--- config.mk ---
export PLATFORM = ihp-sg13g2
export DESIGN_NAME = step_sequencer
export DESIGN_NICKNAME = d
export VERILOG_FILES = /design/src/rtl/step_seq_pkg.sv /design/src/rtl/step_sequencer_pulse_timer.sv /design/src/rtl/step_sequencer.sv
export SDC_FILE = /design/constraint.sdc
export NUM_CORES = 1
export LEC_CHECK = 0
export BUFFER_PORTS_ARGS = -buffer_cell sg13g2_buf_2
export CAP_MARGIN = 20
export CORE_ASPECT_RATIO = 0.9
export CORE_UTILIZATION = 62
export DETAILED_ROUTE_END_ITERATION = 10
export PLACE_DENSITY = 0.95
export SKIP_LAST_GASP = 1
export SLEW_MARGIN = 20
export SYNTH_ARGS = -nofsm -noshare
export SYNTH_HDL_FRONTEND = slang
export SYNTH_SLANG_ARGS = --single-unit
--- constraint.sdc ---
create_clock -name Clk -period 4.8 [get_ports Clk]
set_input_delay 0.96 -clock Clk [delete_from_list [all_inputs] [get_ports Clk]]
set_output_delay 0.96 -clock Clk [all_outputs]
set_load 0.02 [all_outputs]
--- src/rtl/step_seq_pkg.sv ---
// Shared types and helpers for the step_sequencer Run/Continue driver.
// Holds the sequencer state encoding, the ARM watchdog length and small helpers.
package step_seq_pkg;

    typedef enum logic [2:0] {
        IDLE,
        DELAY,
        RUN_P,
        GAP,
        ARM,
        CONT_P,
        DONE
    } seq_state_t;

    localparam int TIMEOUT_CYC = 1024;

    // A zero gap would let two pulses merge, so it is stretched to one cycle.
    function automatic int unsigned clamp_gap(input int unsigned g);
        return (g == 0) ? 32'd1 : g;
    endfunction

    function automatic int max_int(input int a, input int b);
        return (a > b) ? a : b;
    endfunction

endpackage

--- src/rtl/step_sequencer_pulse_timer.sv ---
// Loadable down-counter with a zero flag; times the start delay, pulse widths and gaps.
// A load takes priority over a decrement, and the count parks at zero.
module pulse_timer #(
    parameter int W = 16
) (
    input  logic         Clk,
    input  logic         Reset,
    input  logic         load,
    input  logic [W-1:0] load_val,
    input  logic         dec,
    output logic         zero
);

    logic [W-1:0] cnt_q;

    // NOTE: sequential state is updated with non-blocking assignments only, so every
    // flop samples pre-edge values regardless of process evaluation order.
    always_ff @(posedge Clk or posedge Reset) begin
        if (Reset) begin
            cnt_q <= '0;
        end else if (load) begin
            cnt_q <= load_val;
        end else if (dec && (cnt_q != '0)) begin
            cnt_q <= cnt_q - W'(1);
        end
    end

    assign zero = (cnt_q == '0);

endmodule

--- src/rtl/step_sequencer.sv ---
// Programmable Run/Continue pulse sequencer for the SLC-3 Run and Continue inputs.
// Define STEP_SEQ_TIMEOUT_EN to add a watchdog on the ARM wait and drive the timeout port.
module step_sequencer #(
    parameter int CNT_W      = 16,
    parameter int DLY_W      = 8,
    parameter int PULSE_W    = 1,
    parameter int WAIT_PAUSE = 1
) (
    input  logic             Clk,
    input  logic             Reset,
    input  logic             start,
    input  logic             abort,
    input  logic [DLY_W-1:0] run_delay,
    input  logic [CNT_W-1:0] step_count,
    input  logic [CNT_W-1:0] gap,
    input  logic             cpu_paused,
    output logic             Run,
    output logic             Continue,
    output logic             busy,
    output logic             done,
    output logic [CNT_W-1:0] steps_done,
    output logic             timeout
);

    import step_seq_pkg::*;

`ifdef STEP_SEQ_TIMEOUT_EN
    localparam int TMO_BITS = $clog2(TIMEOUT_CYC);
`else
    localparam int TMO_BITS = 1;
`endif
    localparam int PW_BITS = max_int($clog2(PULSE_W), 1);
    localparam int TMR_W   = max_int(max_int(CNT_W, DLY_W), max_int(TMO_BITS, PW_BITS));
    localparam logic [TMR_W-1:0] PULSE_LOAD = TMR_W'(PULSE_W - 1);

    seq_state_t       state_q, state_nxt;
    logic             run_q, run_nxt;
    logic             cont_q, cont_nxt;
    logic             busy_q, busy_nxt;
    logic             done_q, done_nxt;
    logic [CNT_W-1:0] steps_q, steps_nxt;
    logic [CNT_W-1:0] count_q;
    logic [CNT_W-1:0] gap_q;
    logic             accept;
    logic             fire_cont;
    logic             tmr_load;
    logic [TMR_W-1:0] tmr_val;
    logic             tmr_dec;
    logic             tmr_zero;
`ifdef STEP_SEQ_TIMEOUT_EN
    logic             tmo_q, tmo_nxt;
`endif

    pulse_timer #(
        .W (TMR_W)
    ) u_timer (
        .Clk      (Clk),
        .Reset    (Reset),
        .load     (tmr_load),
        .load_val (tmr_val),
        .dec      (tmr_dec),
        .zero     (tmr_zero)
    );

    // NOTE: every signal written here gets a default first, so no path through the
    // case statement can leave one unassigned and infer a latch.
    always_comb begin
        state_nxt = state_q;
        run_nxt   = run_q;
        cont_nxt  = cont_q;
        busy_nxt  = busy_q;
        done_nxt  = done_q;
        steps_nxt = steps_q;
        accept    = 1'b0;
        fire_cont = 1'b0;
        tmr_load  = 1'b0;
        tmr_val   = '0;
        tmr_dec   = 1'b0;
`ifdef STEP_SEQ_TIMEOUT_EN
        tmo_nxt   = tmo_q;
`endif

        if (abort) begin
            state_nxt = IDLE;
            run_nxt   = 1'b0;
            cont_nxt  = 1'b0;
            busy_nxt  = 1'b0;
            done_nxt  = 1'b0;
`ifdef STEP_SEQ_TIMEOUT_EN
            tmo_nxt   = 1'b0;
`endif
        end else begin
            case (state_q)
                IDLE, DONE: begin
                    if (start) begin
                        accept    = 1'b1;
                        state_nxt = DELAY;
                        busy_nxt  = 1'b1;
                        done_nxt  = 1'b0;
                        steps_nxt = '0;
                        tmr_load  = 1'b1;
                        tmr_val   = TMR_W'(run_delay);
`ifdef STEP_SEQ_TIMEOUT_EN
                        tmo_nxt   = 1'b0;
`endif
                    end
                end
                DELAY: begin
                    if (tmr_zero) begin
                        state_nxt = RUN_P;
                        run_nxt   = 1'b1;
                        tmr_load  = 1'b1;
                        tmr_val   = PULSE_LOAD;
                    end else begin
                        tmr_dec = 1'b1;
                    end
                end
                RUN_P: begin
                    if (tmr_zero) begin
                        state_nxt = GAP;
                        run_nxt   = 1'b0;
                        tmr_load  = 1'b1;
                        tmr_val   = TMR_W'(gap_q - CNT_W'(1));
                    end else begin
                        tmr_dec = 1'b1;
                    end
                end
                GAP: begin
                    if (!tmr_zero) begin
                        tmr_dec = 1'b1;
                    end else if (steps_q == count_q) begin
                        state_nxt = DONE;
                        busy_nxt  = 1'b0;
                        done_nxt  = 1'b1;
                    end else if (WAIT_PAUSE == 0) begin
                        fire_cont = 1'b1;
                    end else begin
                        state_nxt = ARM;
`ifdef STEP_SEQ_TIMEOUT_EN
                        tmr_load  = 1'b1;
                        tmr_val   = TMR_W'(TIMEOUT_CYC - 1);
`endif
                    end
                end
                ARM: begin
                    if (cpu_paused || (WAIT_PAUSE == 0)) begin
                        fire_cont = 1'b1;
                    end
`ifdef STEP_SEQ_TIMEOUT_EN
                    else if (tmr_zero) begin
                        state_nxt = DONE;
                        busy_nxt  = 1'b0;
                        done_nxt  = 1'b1;
                        tmo_nxt   = 1'b1;
                    end else begin
                        tmr_dec = 1'b1;
                    end
`endif
                end
                CONT_P: begin
                    if (tmr_zero) begin
                        state_nxt = GAP;
                        cont_nxt  = 1'b0;
                        tmr_load  = 1'b1;
                        tmr_val   = TMR_W'(gap_q - CNT_W'(1));
                    end else begin
                        tmr_dec = 1'b1;
                    end
                end
                default: begin
                    state_nxt = IDLE;
                    run_nxt   = 1'b0;
                    cont_nxt  = 1'b0;
                    busy_nxt  = 1'b0;
                    done_nxt  = 1'b0;
                end
            endcase

            // Continue only ever fires while steps_q < count_q, so the count cannot wrap.
            if (fire_cont) begin
                state_nxt = CONT_P;
                cont_nxt  = 1'b1;
                steps_nxt = steps_q + CNT_W'(1);
                tmr_load  = 1'b1;
                tmr_val   = PULSE_LOAD;
            end
        end
    end

    always_ff @(posedge Clk or posedge Reset) begin
        if (Reset) begin
            state_q <= IDLE;
            run_q   <= 1'b0;
            cont_q  <= 1'b0;
            busy_q  <= 1'b0;
            done_q  <= 1'b0;
            steps_q <= '0;
            count_q <= '0;
            gap_q   <= '0;
`ifdef STEP_SEQ_TIMEOUT_EN
            tmo_q   <= 1'b0;
`endif
        end else begin
            state_q <= state_nxt;
            run_q   <= run_nxt;
            cont_q  <= cont_nxt;
            busy_q  <= busy_nxt;
            done_q  <= done_nxt;
            steps_q <= steps_nxt;
`ifdef STEP_SEQ_TIMEOUT_EN
            tmo_q   <= tmo_nxt;
`endif
            if (accept) begin
                count_q <= step_count;
                gap_q   <= CNT_W'(clamp_gap(32'(gap)));
            end
        end
    end

    assign Run        = run_q;
    assign Continue   = cont_q;
    assign busy       = busy_q;
    assign done       = done_q;
    assign steps_done = steps_q;
`ifdef STEP_SEQ_TIMEOUT_EN
    assign timeout    = tmo_q;
`else
    assign timeout    = 1'b0;
`endif

endmodule

Word level (Yosys, flattened, before mapping)
Cells that the tools add are included.

word-level totals
  bits in registers = 71
  input bits = 45
  logic and storage cells = 103

cells by class
  $add $sub $neg = 3
  equal/unequal tests = 21
  muxes and demuxes = 49
  bitwise logic cells = 1
  reduce and logical (&&, ||, !) cells = 20

operator list
  cell                                                   count
  2-to-1 mux 16 bit                                      9
  logical NOT 16 bit                                     2
  case mux 16 bit (2 select lines)                       1
  subtractor 16 x 1 -> 16 bit, second input constant     2
  2-to-1 mux 1 bit                                       25
  2-to-1 mux 3 bit                                       6
  inequality test 3 bit, second input constant           6
  adder 16 x 1 -> 16 bit, second input constant          1
  equality test 16 bit                                   1
  inequality test 4 bit, second input constant           4
  nonzero test 16 bit                                    1
  case mux 3 bit (5 select lines)                        1
  equality test 3 bit, second input constant             3
  case mux 1 bit (3 select lines)                        3
  2-to-1 mux 8 bit                                       1
  OR reduction 4 bit                                     2
  equality test 3 x 2 -> 1 bit, second input constant    2
  AND reduction 3 bit                                    2
  nonzero test 2 bit                                     3
  OR reduction 6 bit                                     1
  AND reduction 5 bit                                    1
  OR reduction 5 bit                                     1
  inequality test 2 x 1 -> 1 bit, second input constant  2
  inequality test 4 x 1 -> 1 bit, second input constant  1
  11 further kinds                                       13

Logic depth before layout (Yosys ltp)
Gate-level depths: netlist (run 1).

  depth in word-level cells = 7
  mapped depth = 9
  gate-level depth less buffers = 6

By module
From an unflattened synthesis (run 1), not the netlist that was laid out.

second synthesis, totals
  cells, all modules = 430
  area, all modules = 7351.8 µm²

by module, submodules not included
  module          instances  cells an instance  area each (µm²)  sequential area each (µm²)
  step_sequencer  1          324                5635.5           2694.4
  pulse_timer     1          106                1716.4           783.8

Worst setup path after synthesis (run 1)
OpenSTA, ideal clock, no wires.

  kind = in2reg
  start point = input abort
  end point = register u_timer.cnt_q[1]
  setup time = 139 ps
  arrival = 1869 ps
  path slack = 2792 ps
  stages on the path = 9
  path through = buf_1 inv_1 nand3b_1 or3_1 nor2b_2 buf_8 and2_1 buf_4 a221oi_1

on the way
  word-level cells in the longest chain between the ends = 3

RTL lines
  element                              line                              source
  start, declared                      step_sequencer.sv:12              input logic abort,
  2-to-1 mux 1 bit                     step_sequencer.sv:83              if (abort) begin
  logical AND 1 bit                    step_sequencer_pulse_timer.sv:23  end else if (dec && (cnt_q != '0)) begin
  nonzero test 2 bit (no source line)  -
  end signal, assigned                 step_sequencer_pulse_timer.sv:22  cnt_q <= load_val;
  end signal, assigned                 step_sequencer_pulse_timer.sv:24  cnt_q <= cnt_q - W'(1);
  end, declared                        step_sequencer_pulse_timer.sv:14  logic [W-1:0] cnt_q;

Parallel ways exist; a longest one is shown, timed or not.
A chain may end at the register's enable or synchronous reset.

Worst setup path after layout (run 1)
  start point = input abort
  end point = register gap_q[13]

on the way
  word-level cells in the longest chain between the ends = 1

RTL lines
  element               line                   source
  2-to-1 mux 1 bit      step_sequencer.sv:83
  end signal, assigned  step_sequencer.sv:215  gap_q <= CNT_W'(clamp_gap(32'(gap)));
  end, declared         step_sequencer.sv:43   logic [CNT_W-1:0] gap_q;

No other way between the ends.

==> results of run 1 <==
power by group through the flow:
stage                     Sequential [mW]  Combinational (mW)  Clock (mW)
after floorplan                      1.17               0.448           0
after global placement               1.20               0.504           0
after detailed placement             1.21               0.539           0
after CTS                            1.21               0.549       0.424
after global routing                 1.23               0.611       0.448
final                                1.21               0.558       0.420
worst paths after layout:
path / startpoint / to / depth (start not counted)
worst max-delay path: abort / gap_q[13] / 7
worst min-delay path: done / done / 2
worst max register to register: state_q[1] / u_timer.cnt_q[6] / 9
worst min register to register: done / done / 2
max in group asynchronous: Reset / u_timer.cnt_q[8] / 5
min in group asynchronous: Reset / gap_q[5] / 2
metrics by stage:
step	worst slack, ns	power [mW]	cells
after floorplan	2.39	1.62	433
after global placement	2.44	1.70	500
after detailed placement	2.36	1.75	500
after CTS	2.71	2.18	526
after global routing	2.63	2.29	526
final	2.67	2.19	526
worst reg2reg max path: stages, from the launching register on:
cell and delay, ns:
dfrbpq_1 0.27, buf_1 0.19, mux2_1 0.21, mux2_1 0.16, and2_1 0.12, nor2b_2 0.12
buf_1 0.15, buf_1 0.19, nand2_1 0.09, a221oi_1 0.17
synthesized netlist by cell type, types with 2 or more instances:
master     n  area (um2)
o21ai_1   26         236
nor2_1    39         283
nor2b_1    5        45.4
nand4_1   15         163
nor3_1    10        90.7
buf_4      3        43.5
nor4_2     3        65.3
and3_1     7        88.9
or3_1      3        38.1
xnor2_1    9         131
a21oi_1   20         181
a221oi_1   8         116
and4_1     3        43.5
dfrbpq_1  71        3480
inv_1     24         131
a21o_1     3        38.1
mux2_1    35         635
xor2_1    29         421
nand3_1   13         118
buf_1      7        50.8
buf_8      2        47.2
nand2b_1   8        72.6
nor4_1    12         131
buf_2     15         136
and2_1    10        90.7
a22oi_1   18         195
nand3b_1   3        38.1
or2_1      4        36.3
nand2_1   22         160
area by class of cell:
type | count | area, um2
multi-input cells | 310 | 3490
flip-flops and latches | 71 | 3480
fillers | 465 | 3360
repair buffers | 94 | 798
clock buffers | 17 | 392
inverters | 24 | 131
clock inverters | 9 | 49.0
tie cells | 1 | 7.26
cell families after synthesis:
| group | after synthesis | share of synthesized area |
|---|---|---|
| and+or+nand+nor | 161 | 0.206 |
| AOI/OAI and AO/OA | 76 | 0.106 |
| DFF | 71 | 0.471 |
| buffers and inverters | 51 | 0.0553 |
| xor gates and xnor gates | 38 | 0.0747 |
| muxes | 35 | 0.0860 |
| other | 1 | 0.000983 |
sequential cells by signal (all words and copies together) (netlist names):
name	count
Continue	1
Run	1
busy	1
count_q	16
done	1
gap_q	16
state_q	3
steps_done	16
u_timer.cnt_q	16
layer usage:
metal,global-route usage,up-vias,part of all wire
Metal5,0,-,0
Metal4,0.00150,0,0.059
Metal3,0.144,187,0.41
Metal2,0.272,1746,0.54
Metal1,-,1758,-
==> summary.txt, run 1 <==
STA
  • Final setup fails: 0
  • Max Freq: 470 MHz
  • Final hold vios: 0
  • Max-fanout violation count: 1
  • RSZ-0062 raised after global routing: no
  • Clock Skew: 0.00577 ns
  • Measured slew at the worst slew-check pin: 0.431 ns
  • Setup TNS: 0 ns
  • Max transition margin: 0.828
  • Final worst-path cycle share: 0.443
  • Final hold slack: 0.291 ns
  • Tmin final: 2.13 ns
  • Final Max Slew Viols: 0

Power and ir drop
  • Sw Ratio: 0.270
  • Cell Pwr Density: 262 nW/um2
  • P_sw: 590 uW
  • Internal: 1.60 mW
  • Worst IR Drop VDD: 3.39 mV
  • Clock power frac: 0.192
  • Reg power frac: 0.553
  • Leakage: 276 nW
  • Comb pwr share: 0.255

Clocking
  • Clk Latency, worst-skew pair: 0.33 ns
  • CTS Root Cell: buf_4
  • Clock transition at path regs: 0.03 ns
  • CTS tree: built
  • CTS H-tree depth: 4
  • TritonCTS Buffers: 17
  • Setup Buffers After CTS: 0
  • # resized after CTS: 0
  • Hold-fix buffers, CTS: 0
  • CTS Buffer Depth: 2
  • CTS sink cnt: 71

Finish
  • Commonest non-fill, non-tap cells in the layout: dfrbpq_1 (71), buf_2 (64), nor2_1 (39), mux2_1 (35), inv_1 (33)
  • Final Net Count: 564
  • Core Util, Final: 0.713
  • P&R area growth vs syn: 13.0%
  • Antenna diodes: 0
  • Share of layout cells above drive strength 1: 0.167
  • Finished layout cell area: 8350 um2
  • Commonest non-fill, non-tap cell in the layout: dfrbpq_1

Critical path
  • Worst path buffer plus inverter count: 4
  • Critical Path RT: 5.01 ns
  • Most frequent CP cell: buf_1
  • Crit path launch type: input port
  • Critical-path top delay cell: and4_1
  • Worst path top cell family by delay: buffers and inverters
  • Reg2Reg Setup Slack: 2.99 ns
  • Crit Path Class: in2reg
  • Critical path data arrival time: 2.34 ns
  • CP max FO: 8
  • Crit path cell chain: buf_2 > nor2_1 > and4_1 > buf_1 > buf_1 > buf_1 > mux2_1
  • Crit-path max cell delay: 0.27 ns
  • Worst setup EP type: flip-flop

Logic synthesis
  • Synth Instances: 433
  • Syn Std Cell Area: 7380 um2
  • Post-synth cell types: 35
  • Mapped Avg Cell Area: 17.1 um2
  • Main synth FF type: dfrbpq_1
  • Post-Syn Nets: 478
  • Sequential area share after synthesis: 0.471
  • Ys Warns: 1
  • Synth Register Bits: 71

Outcome
  • Failing checks: fanout limit
  • Status: finished, violations left

Route
  • Via density: 7.02
  • DRT iter0 DRCs: 397
  • WL Metal3: 6150 um
  • WL Metal4: 888 um
  • WL/cell: 28.8 um
  • Metal2 wire length: 8100 um
  • Via count: 3691
  • Post-Route WL: 15100 um
  • Antenna viol nets, final: 0
  • DR pass1 iterations: 5
  • DRC: 0

Floorplan
  • Area of the core: 11700 um2
  • Die Height: 139 um
  • Die ar.: 20800 um2
  • Die X: 150 um
  • # Taps: 0
  • Starting Density: 0.631
  • Rows: 27
  • Top-level I/O count: 66

Global route
  • Initial antenna violation count: 0
  • Vias in the first global route: 3601
  • Total global-route track usage: 0.101
  • First-pass GRT wire length: 24200 um
  • Largest net degree at the start of global routing: 17
  • GRT overflow: 0

Placement
  • Routability cong.: 0.528
  • DP Area: 7910 um2
  • Hpwl dp: 11600 um
  • Port Buf Inserts: 64

Job
  • Max-cap violations: 0

Hold path
  • Worst hold path type: reg2reg
(Power assumes the default switching activity.)
==> inputs of run 2 (changes only) <==
--- a/config.mk
+++ b/config.mk
@@ -8,9 +8,9 @@
 export BUFFER_PORTS_ARGS = -buffer_cell sg13g2_buf_2
 export CAP_MARGIN = 20
 export CORE_ASPECT_RATIO = 0.9
-export CORE_UTILIZATION = 62
+export CORE_UTILIZATION = 58
 export DETAILED_ROUTE_END_ITERATION = 10
-export PLACE_DENSITY = 0.95
+export PLACE_DENSITY = 0.93
 export SKIP_LAST_GASP = 1
 export SLEW_MARGIN = 20
 export SYNTH_ARGS = -nofsm -noshare
==> constraint.sdc (replaced) <==
create_clock -name Clk -period 1.96 [get_ports Clk]
set_input_delay 0.392 -clock Clk [delete_from_list [all_inputs] [get_ports Clk]]
set_output_delay 0.392 -clock Clk [all_outputs]
set_load 0.02 [all_outputs]
==> summary.txt, run 2 (same netlist as run 1, synthesis figures left out) <==
Route
  • Antenna viol nets, final: 0
  • Metal2 wire length: 8040 um
  • Via density: 6.91
  • DR pass1 iterations: 5
  • WL Metal3: 5970 um
  • DRT iter0 DRCs: 367
  • DRC: 0
  • WL/cell: 28.1 um
  • Post-Route WL: 15000 um
  • WL Metal4: 1010 um
  • Via count: 3692

Hold path
  • Worst hold path type: in2reg

Critical path
  • Critical path data arrival time: 1.89 ns
  • Critical-path top delay cell: nand3b_1
  • Crit path cell chain: nor4_2 > nand4_1 > o21ai_1 > nand3b_1 > nand3_1 > a22oi_1
  • CP max FO: 7
  • Worst setup EP type: flip-flop
  • Crit-path max cell delay: 0.38 ns
  • Crit path launch type: flip-flop
  • Critical Path RT: 2.17 ns
  • Worst path top cell family by delay: simple AND/OR/NAND/NOR gates
  • Crit Path Class: reg2reg
  • Worst path buffer plus inverter count: 0

Power and ir drop
  • Cell Pwr Density: 637 nW/um2
  • Worst IR Drop VDD: 6.15 mV
  • Leakage: 289 nW

STA
  • Clock Skew: 0.00403 ns
  • Measured slew at the worst slew-check pin: 0.403 ns
  • Tmin final: 1.68 ns
  • Final setup fails: 0
  • Max transition margin: 0.839
  • Final Max Slew Viols: 0
  • Setup TNS: 0 ns
  • RSZ-0062 raised after global routing: no
  • Max Freq: 594 MHz
  • Max-fanout violation count: 1
  • Final worst-path cycle share: 0.859
  • Final hold vios: 0
  • Final hold slack: 0.248 ns

Finish
  • Share of layout cells above drive strength 1: 0.169
  • P&R area growth vs syn: 14.3%
  • Final Net Count: 572
  • Commonest non-fill, non-tap cells in the layout: dfrbpq_1 (71), buf_2 (64), nor2_1 (39), buf_1 (36), mux2_1 (35)
  • Commonest non-fill, non-tap cell in the layout: dfrbpq_1
  • Antenna diodes: 0
  • Fillers: 531

Floorplan
  • Area of the core: 12100 um2
  • Die ar.: 21900 um2
  • Rows: 27
  • Top-level I/O count: 66
  • Starting Density: 0.610
  • Die Height: 142 um
  • # Taps: 0
  • Die X: 154 um

Clocking
  • Hold-fix buffers, CTS: 0
  • Clk Latency, worst-skew pair: 0.33 ns
  • CTS Buffer Depth: 2
  • Setup Buffers After CTS: 0
  • Clock transition at path regs: 0.03 ns
  • # resized after CTS: 0
  • TritonCTS Buffers: 17
  • CTS H-tree depth: 4
  • CTS sink cnt: 71
  • CTS tree: built
  • CTS Root Cell: buf_4

Placement
  • Routability cong.: 0.517
  • Hpwl dp: 11500 um
  • Port Buf Inserts: 64

Global route
  • Vias in the first global route: 3576
  • GRT overflow: 0
  • Initial antenna violation count: 0
  • First-pass GRT wire length: 24300 um
  • Total global-route track usage: 0.0972
  • Largest net degree at the start of global routing: 17

Outcome
  • Status: finished, violations left
  • Failing checks: fanout limit

Job
  • Max-cap violations: 0
## run 2: path summary, 6_finish.rpt
kind                                  startpoint                 to  slack [ns]  cells after the start
worst min register to register              done               done        0.30                      2
max in group asynchronous                  Reset   u_timer.cnt_q[8]        1.01                      4
min in group asynchronous                  Reset        count_q[13]        0.41                      2
worst max-delay path            u_timer.cnt_q[1]  u_timer.cnt_q[14]        0.28                      6
worst min-delay path              step_count[14]        count_q[14]        0.25                      2
worst max register to register  u_timer.cnt_q[1]  u_timer.cnt_q[14]        0.28                      6
## run 2: report_power, final
group / internal (mW) / total, mW / switching [mW]
combinational: 0.663 / 1.38 / 0.721
clock: 0.628 / 1.03 / 0.405
sequential: 2.64 / 2.96 / 0.318
## run 2: routing by layer
metal | up-vias | part of all wire | global-route usage
Metal2 | 1708 | 0.53 | 0.271
Metal3 | 205 | 0.40 | 0.134
Metal4 | 2 | 0.067 | 0.00171
Metal5 | - | 0.00093 | 0
Metal1 | 1777 | - | -
## run 2: area by class of cell
type                    count  area, um2  share of cell area
clock buffers              17        392              0.0465
tie cells                   1       7.26            0.000860
flip-flops and latches     71       3480               0.412
inverters                  24        131              0.0155
multi-input cells         310       3490               0.414
repair buffers            102        889               0.105
clock inverters             9       49.0             0.00581
## run 2: stage by stage
step / instance area, um2 / total power [mW] / instances / util / setup slack, ns
floorplan: 7380 / 3.98 / 433 / - / 0.122
global placement: 8000 / 4.20 / 508 / 0.661 / 0.323
detailed placement: 8000 / 4.31 / 508 / 0.661 / 0.276
CTS: 8440 / 5.36 / 534 / 0.697 / 0.311
global route: 8440 / 5.63 / 534 / 0.697 / 0.0720
finish: 8440 / 5.38 / 534 / 0.697 / 0.277
==> inputs of run 3 (changes only) <==
--- a/config.mk
+++ b/config.mk
@@ -11,8 +11,10 @@
 export CORE_UTILIZATION = 58
 export DETAILED_ROUTE_END_ITERATION = 10
 export PLACE_DENSITY = 0.93
+export REMOVE_ABC_BUFFERS = 1
 export SKIP_LAST_GASP = 1
 export SLEW_MARGIN = 20
 export SYNTH_ARGS = -nofsm -noshare
 export SYNTH_HDL_FRONTEND = slang
+export SYNTH_HIERARCHICAL = 1
 export SYNTH_SLANG_ARGS = --single-unit
==> summary.txt, run 3 <==
Clocking
  • Clk Latency, worst-skew pair: 0.34 ns
  • # resized after CTS: 0
  • Clock transition at path regs: 0.03 ns
  • Setup Buffers After CTS: 0
  • CTS tree: built
  • CTS sink cnt: 71
  • CTS Buffer Depth: 2
  • CTS Root Cell: buf_4
  • Hold-fix buffers, CTS: 0
  • CTS H-tree depth: 4
  • TritonCTS Buffers: 17

Logic synthesis
  • Most frequent cells after synthesis: dfrbpq_1 (71), o21ai_1 (44), xnor2_1 (39)
  • Post-synth cell types: 34
  • Synth Instances: 430
  • Count leader, synth: dfrbpq_1
  • Ys Warns: 4
  • Main synth FF type: dfrbpq_1
  • Syn Std Cell Area: 7350 um2
  • Post-synth top area share: 0.473
  • Synth top area cells: dfrbpq_1 (47%), mux2_1 (9.1%), xnor2_1 (7.7%)
  • Area leader, netlist: dfrbpq_1
  • Synth Register Bits: 71
  • Mapped Avg Cell Area: 17.1 um2
  • Sequential area share after synthesis: 0.473

Placement
  • Hpwl dp: 11600 um
  • Port Buf Inserts: 64
  • DP Area: 8040 um2
  • Routability cong.: 0.509

Route
  • Antenna viol nets, final: 0
  • DRC: 0
  • DR pass1 iterations: 5
  • Post-Route WL: 15000 um
  • WL/cell: 27.9 um
  • DRT iter0 DRCs: 325
  • Via count: 3617
  • Via density: 6.72

STA
  • Setup TNS: 0 ns
  • Final Max Slew Viols: 0
  • Tmin final: 1.80 ns
  • Measured slew at the worst slew-check pin: 0.423 ns
  • Final hold slack: 0.197 ns
  • Clock Skew: 0.00916 ns
  • Final worst-path cycle share: 0.918
  • Final hold vios: 0
  • Final setup fails: 0
  • Max-fanout violation count: 1
  • Max transition margin: 0.831
  • RSZ-0062 raised after global routing: no
  • Max Freq: 556 MHz

Power and ir drop
  • Leakage: 281 nW
  • Pwr Total: 4.66 mW
  • Cell Pwr Density: 550 nW/um2
  • Worst IR Drop VDD: 9.49 mV

Floorplan
  • # Taps: 0
  • Rows: 27
  • Top-level I/O count: 66
  • Die X: 154 um
  • Area of the core: 12100 um2
  • Starting Density: 0.610
  • Die ar.: 21800 um2
  • Die Height: 142 um

Critical path
  • Critical path data arrival time: 2.00 ns
  • Critical Path RT: 2.16 ns
  • Crit-path max cell delay: 0.31 ns
  • R2R cell count: 9
  • Crit Path Class: reg2reg
  • Worst R2R Start: u_timer/cnt_q[0]
  • Crit path cell chain: nor4_2 > nand4_1 > nor2_1 > nand2_1 > o21ai_1 > buf_1 > buf_1 > nand2_1 > o21ai_1
  • Reg2Reg Setup Slack: 0.16 ns
  • Crit path launch type: flip-flop
  • CP max FO: 6
  • FF-to-FF End: u_timer/cnt_q[12]
  • Worst setup EP type: flip-flop
  • Critical-path top delay cell: o21ai_1

Finish
  • Share of layout cells above drive strength 1: 0.180
  • Finished layout cell area: 8480 um2
  • Final Net Count: 576
  • P&R area growth vs syn: 15.4%
  • Antenna diodes: 0
  • Commonest non-fill, non-tap cells in the layout: dfrbpq_1 (71), buf_2 (71), o21ai_1 (44), xnor2_1 (39), mux2_1 (37)

Outcome
  • Status: finished, violations left
  • Failing checks: fanout limit

Job
  • Max-cap violations: 0

Hold path
  • Worst hold path type: in2reg
  • Hold path depth: 2
  • Hold EP: state_q[2]
  • Hold path start: abort

Global route
  • Largest net degree at the start of global routing: 17
  • Vias in the first global route: 3568
  • GRT overflow: 0
  • Total global-route track usage: 0.0960
  • Initial antenna violation count: 0
  • First-pass GRT wire length: 23600 um
==> run 3: kinds of logic after synthesis <==
family                    share of synthesized area
DFF                                           0.473
buffers and inverters                        0.0385
muxes                                        0.0913
and+or+nand+nor                               0.219
AOI/OAI and AO/OA                            0.0807
other                                      0.000987
xor gates and xnor gates                     0.0967
==> run 3: worst max-delay path: cells and delay by family (launching register included) <==
kind,cells,cell delay [ns]
and+or+nand+nor,5,0.73
buffers and inverters,2,0.34
DFF,1,0.22
AOI/OAI and AO/OA,2,0.35
==> run 3: how the worst max path moves through the flow <==
stage                     start           endpoint  slack [ns]  cells past startpoint
2_1_floorplan  u_timer/cnt_q[0]   u_timer/cnt_q[2]       -0.43                      7
3_3_place_gp              abort  u_timer/cnt_q[10]        0.34                      6
3_5_place_dp   u_timer/cnt_q[0]  u_timer/cnt_q[12]        0.20                      9
4_1_cts        u_timer/cnt_q[0]  u_timer/cnt_q[12]        0.18                      9
5_1_grt        u_timer/cnt_q[0]  u_timer/cnt_q[12]       0.009                      9
6_report       u_timer/cnt_q[0]  u_timer/cnt_q[12]        0.16                      9
==> run 3: metal layers <==
layer | global-route usage | wire (um) | share of wire
Metal2 | 0.260 | 7930 | 0.53
Metal3 | 0.137 | 6230 | 0.41
Metal4 | 0.00452 | 853 | 0.057
Metal5 | 0 | 17 | 0.0011
==> run 3: per-stage QoR <==
stage / util / setup WS, ns / std cells
floorplan: - / -0.429 / 407
global placement: 0.667 / 0.339 / 512
detailed placement: 0.667 / 0.204 / 512
CTS: 0.704 / 0.180 / 538
global route: 0.704 / 0.00866 / 538
finish: 0.704 / 0.161 / 538
==> run 3: area by class of cell <==
class	count	area [um2]
fillers	523	3570
clock buffers	17	392
multi-input cells	320	3580
clock inverters	9	49.0
repair buffers	105	891
flip-flops and latches	71	3480
tie cells	1	7.26
inverters	15	81.6
==> run 3: report_power, final <==
| part | switching, mW | total [mW] | internal, mW |
|---|---|---|---|
| Combinational | 0.509 | 0.972 | 0.462 |
| Clock | 0.406 | 1.04 | 0.629 |
| Sequential | 0.222 | 2.66 | 2.44 |
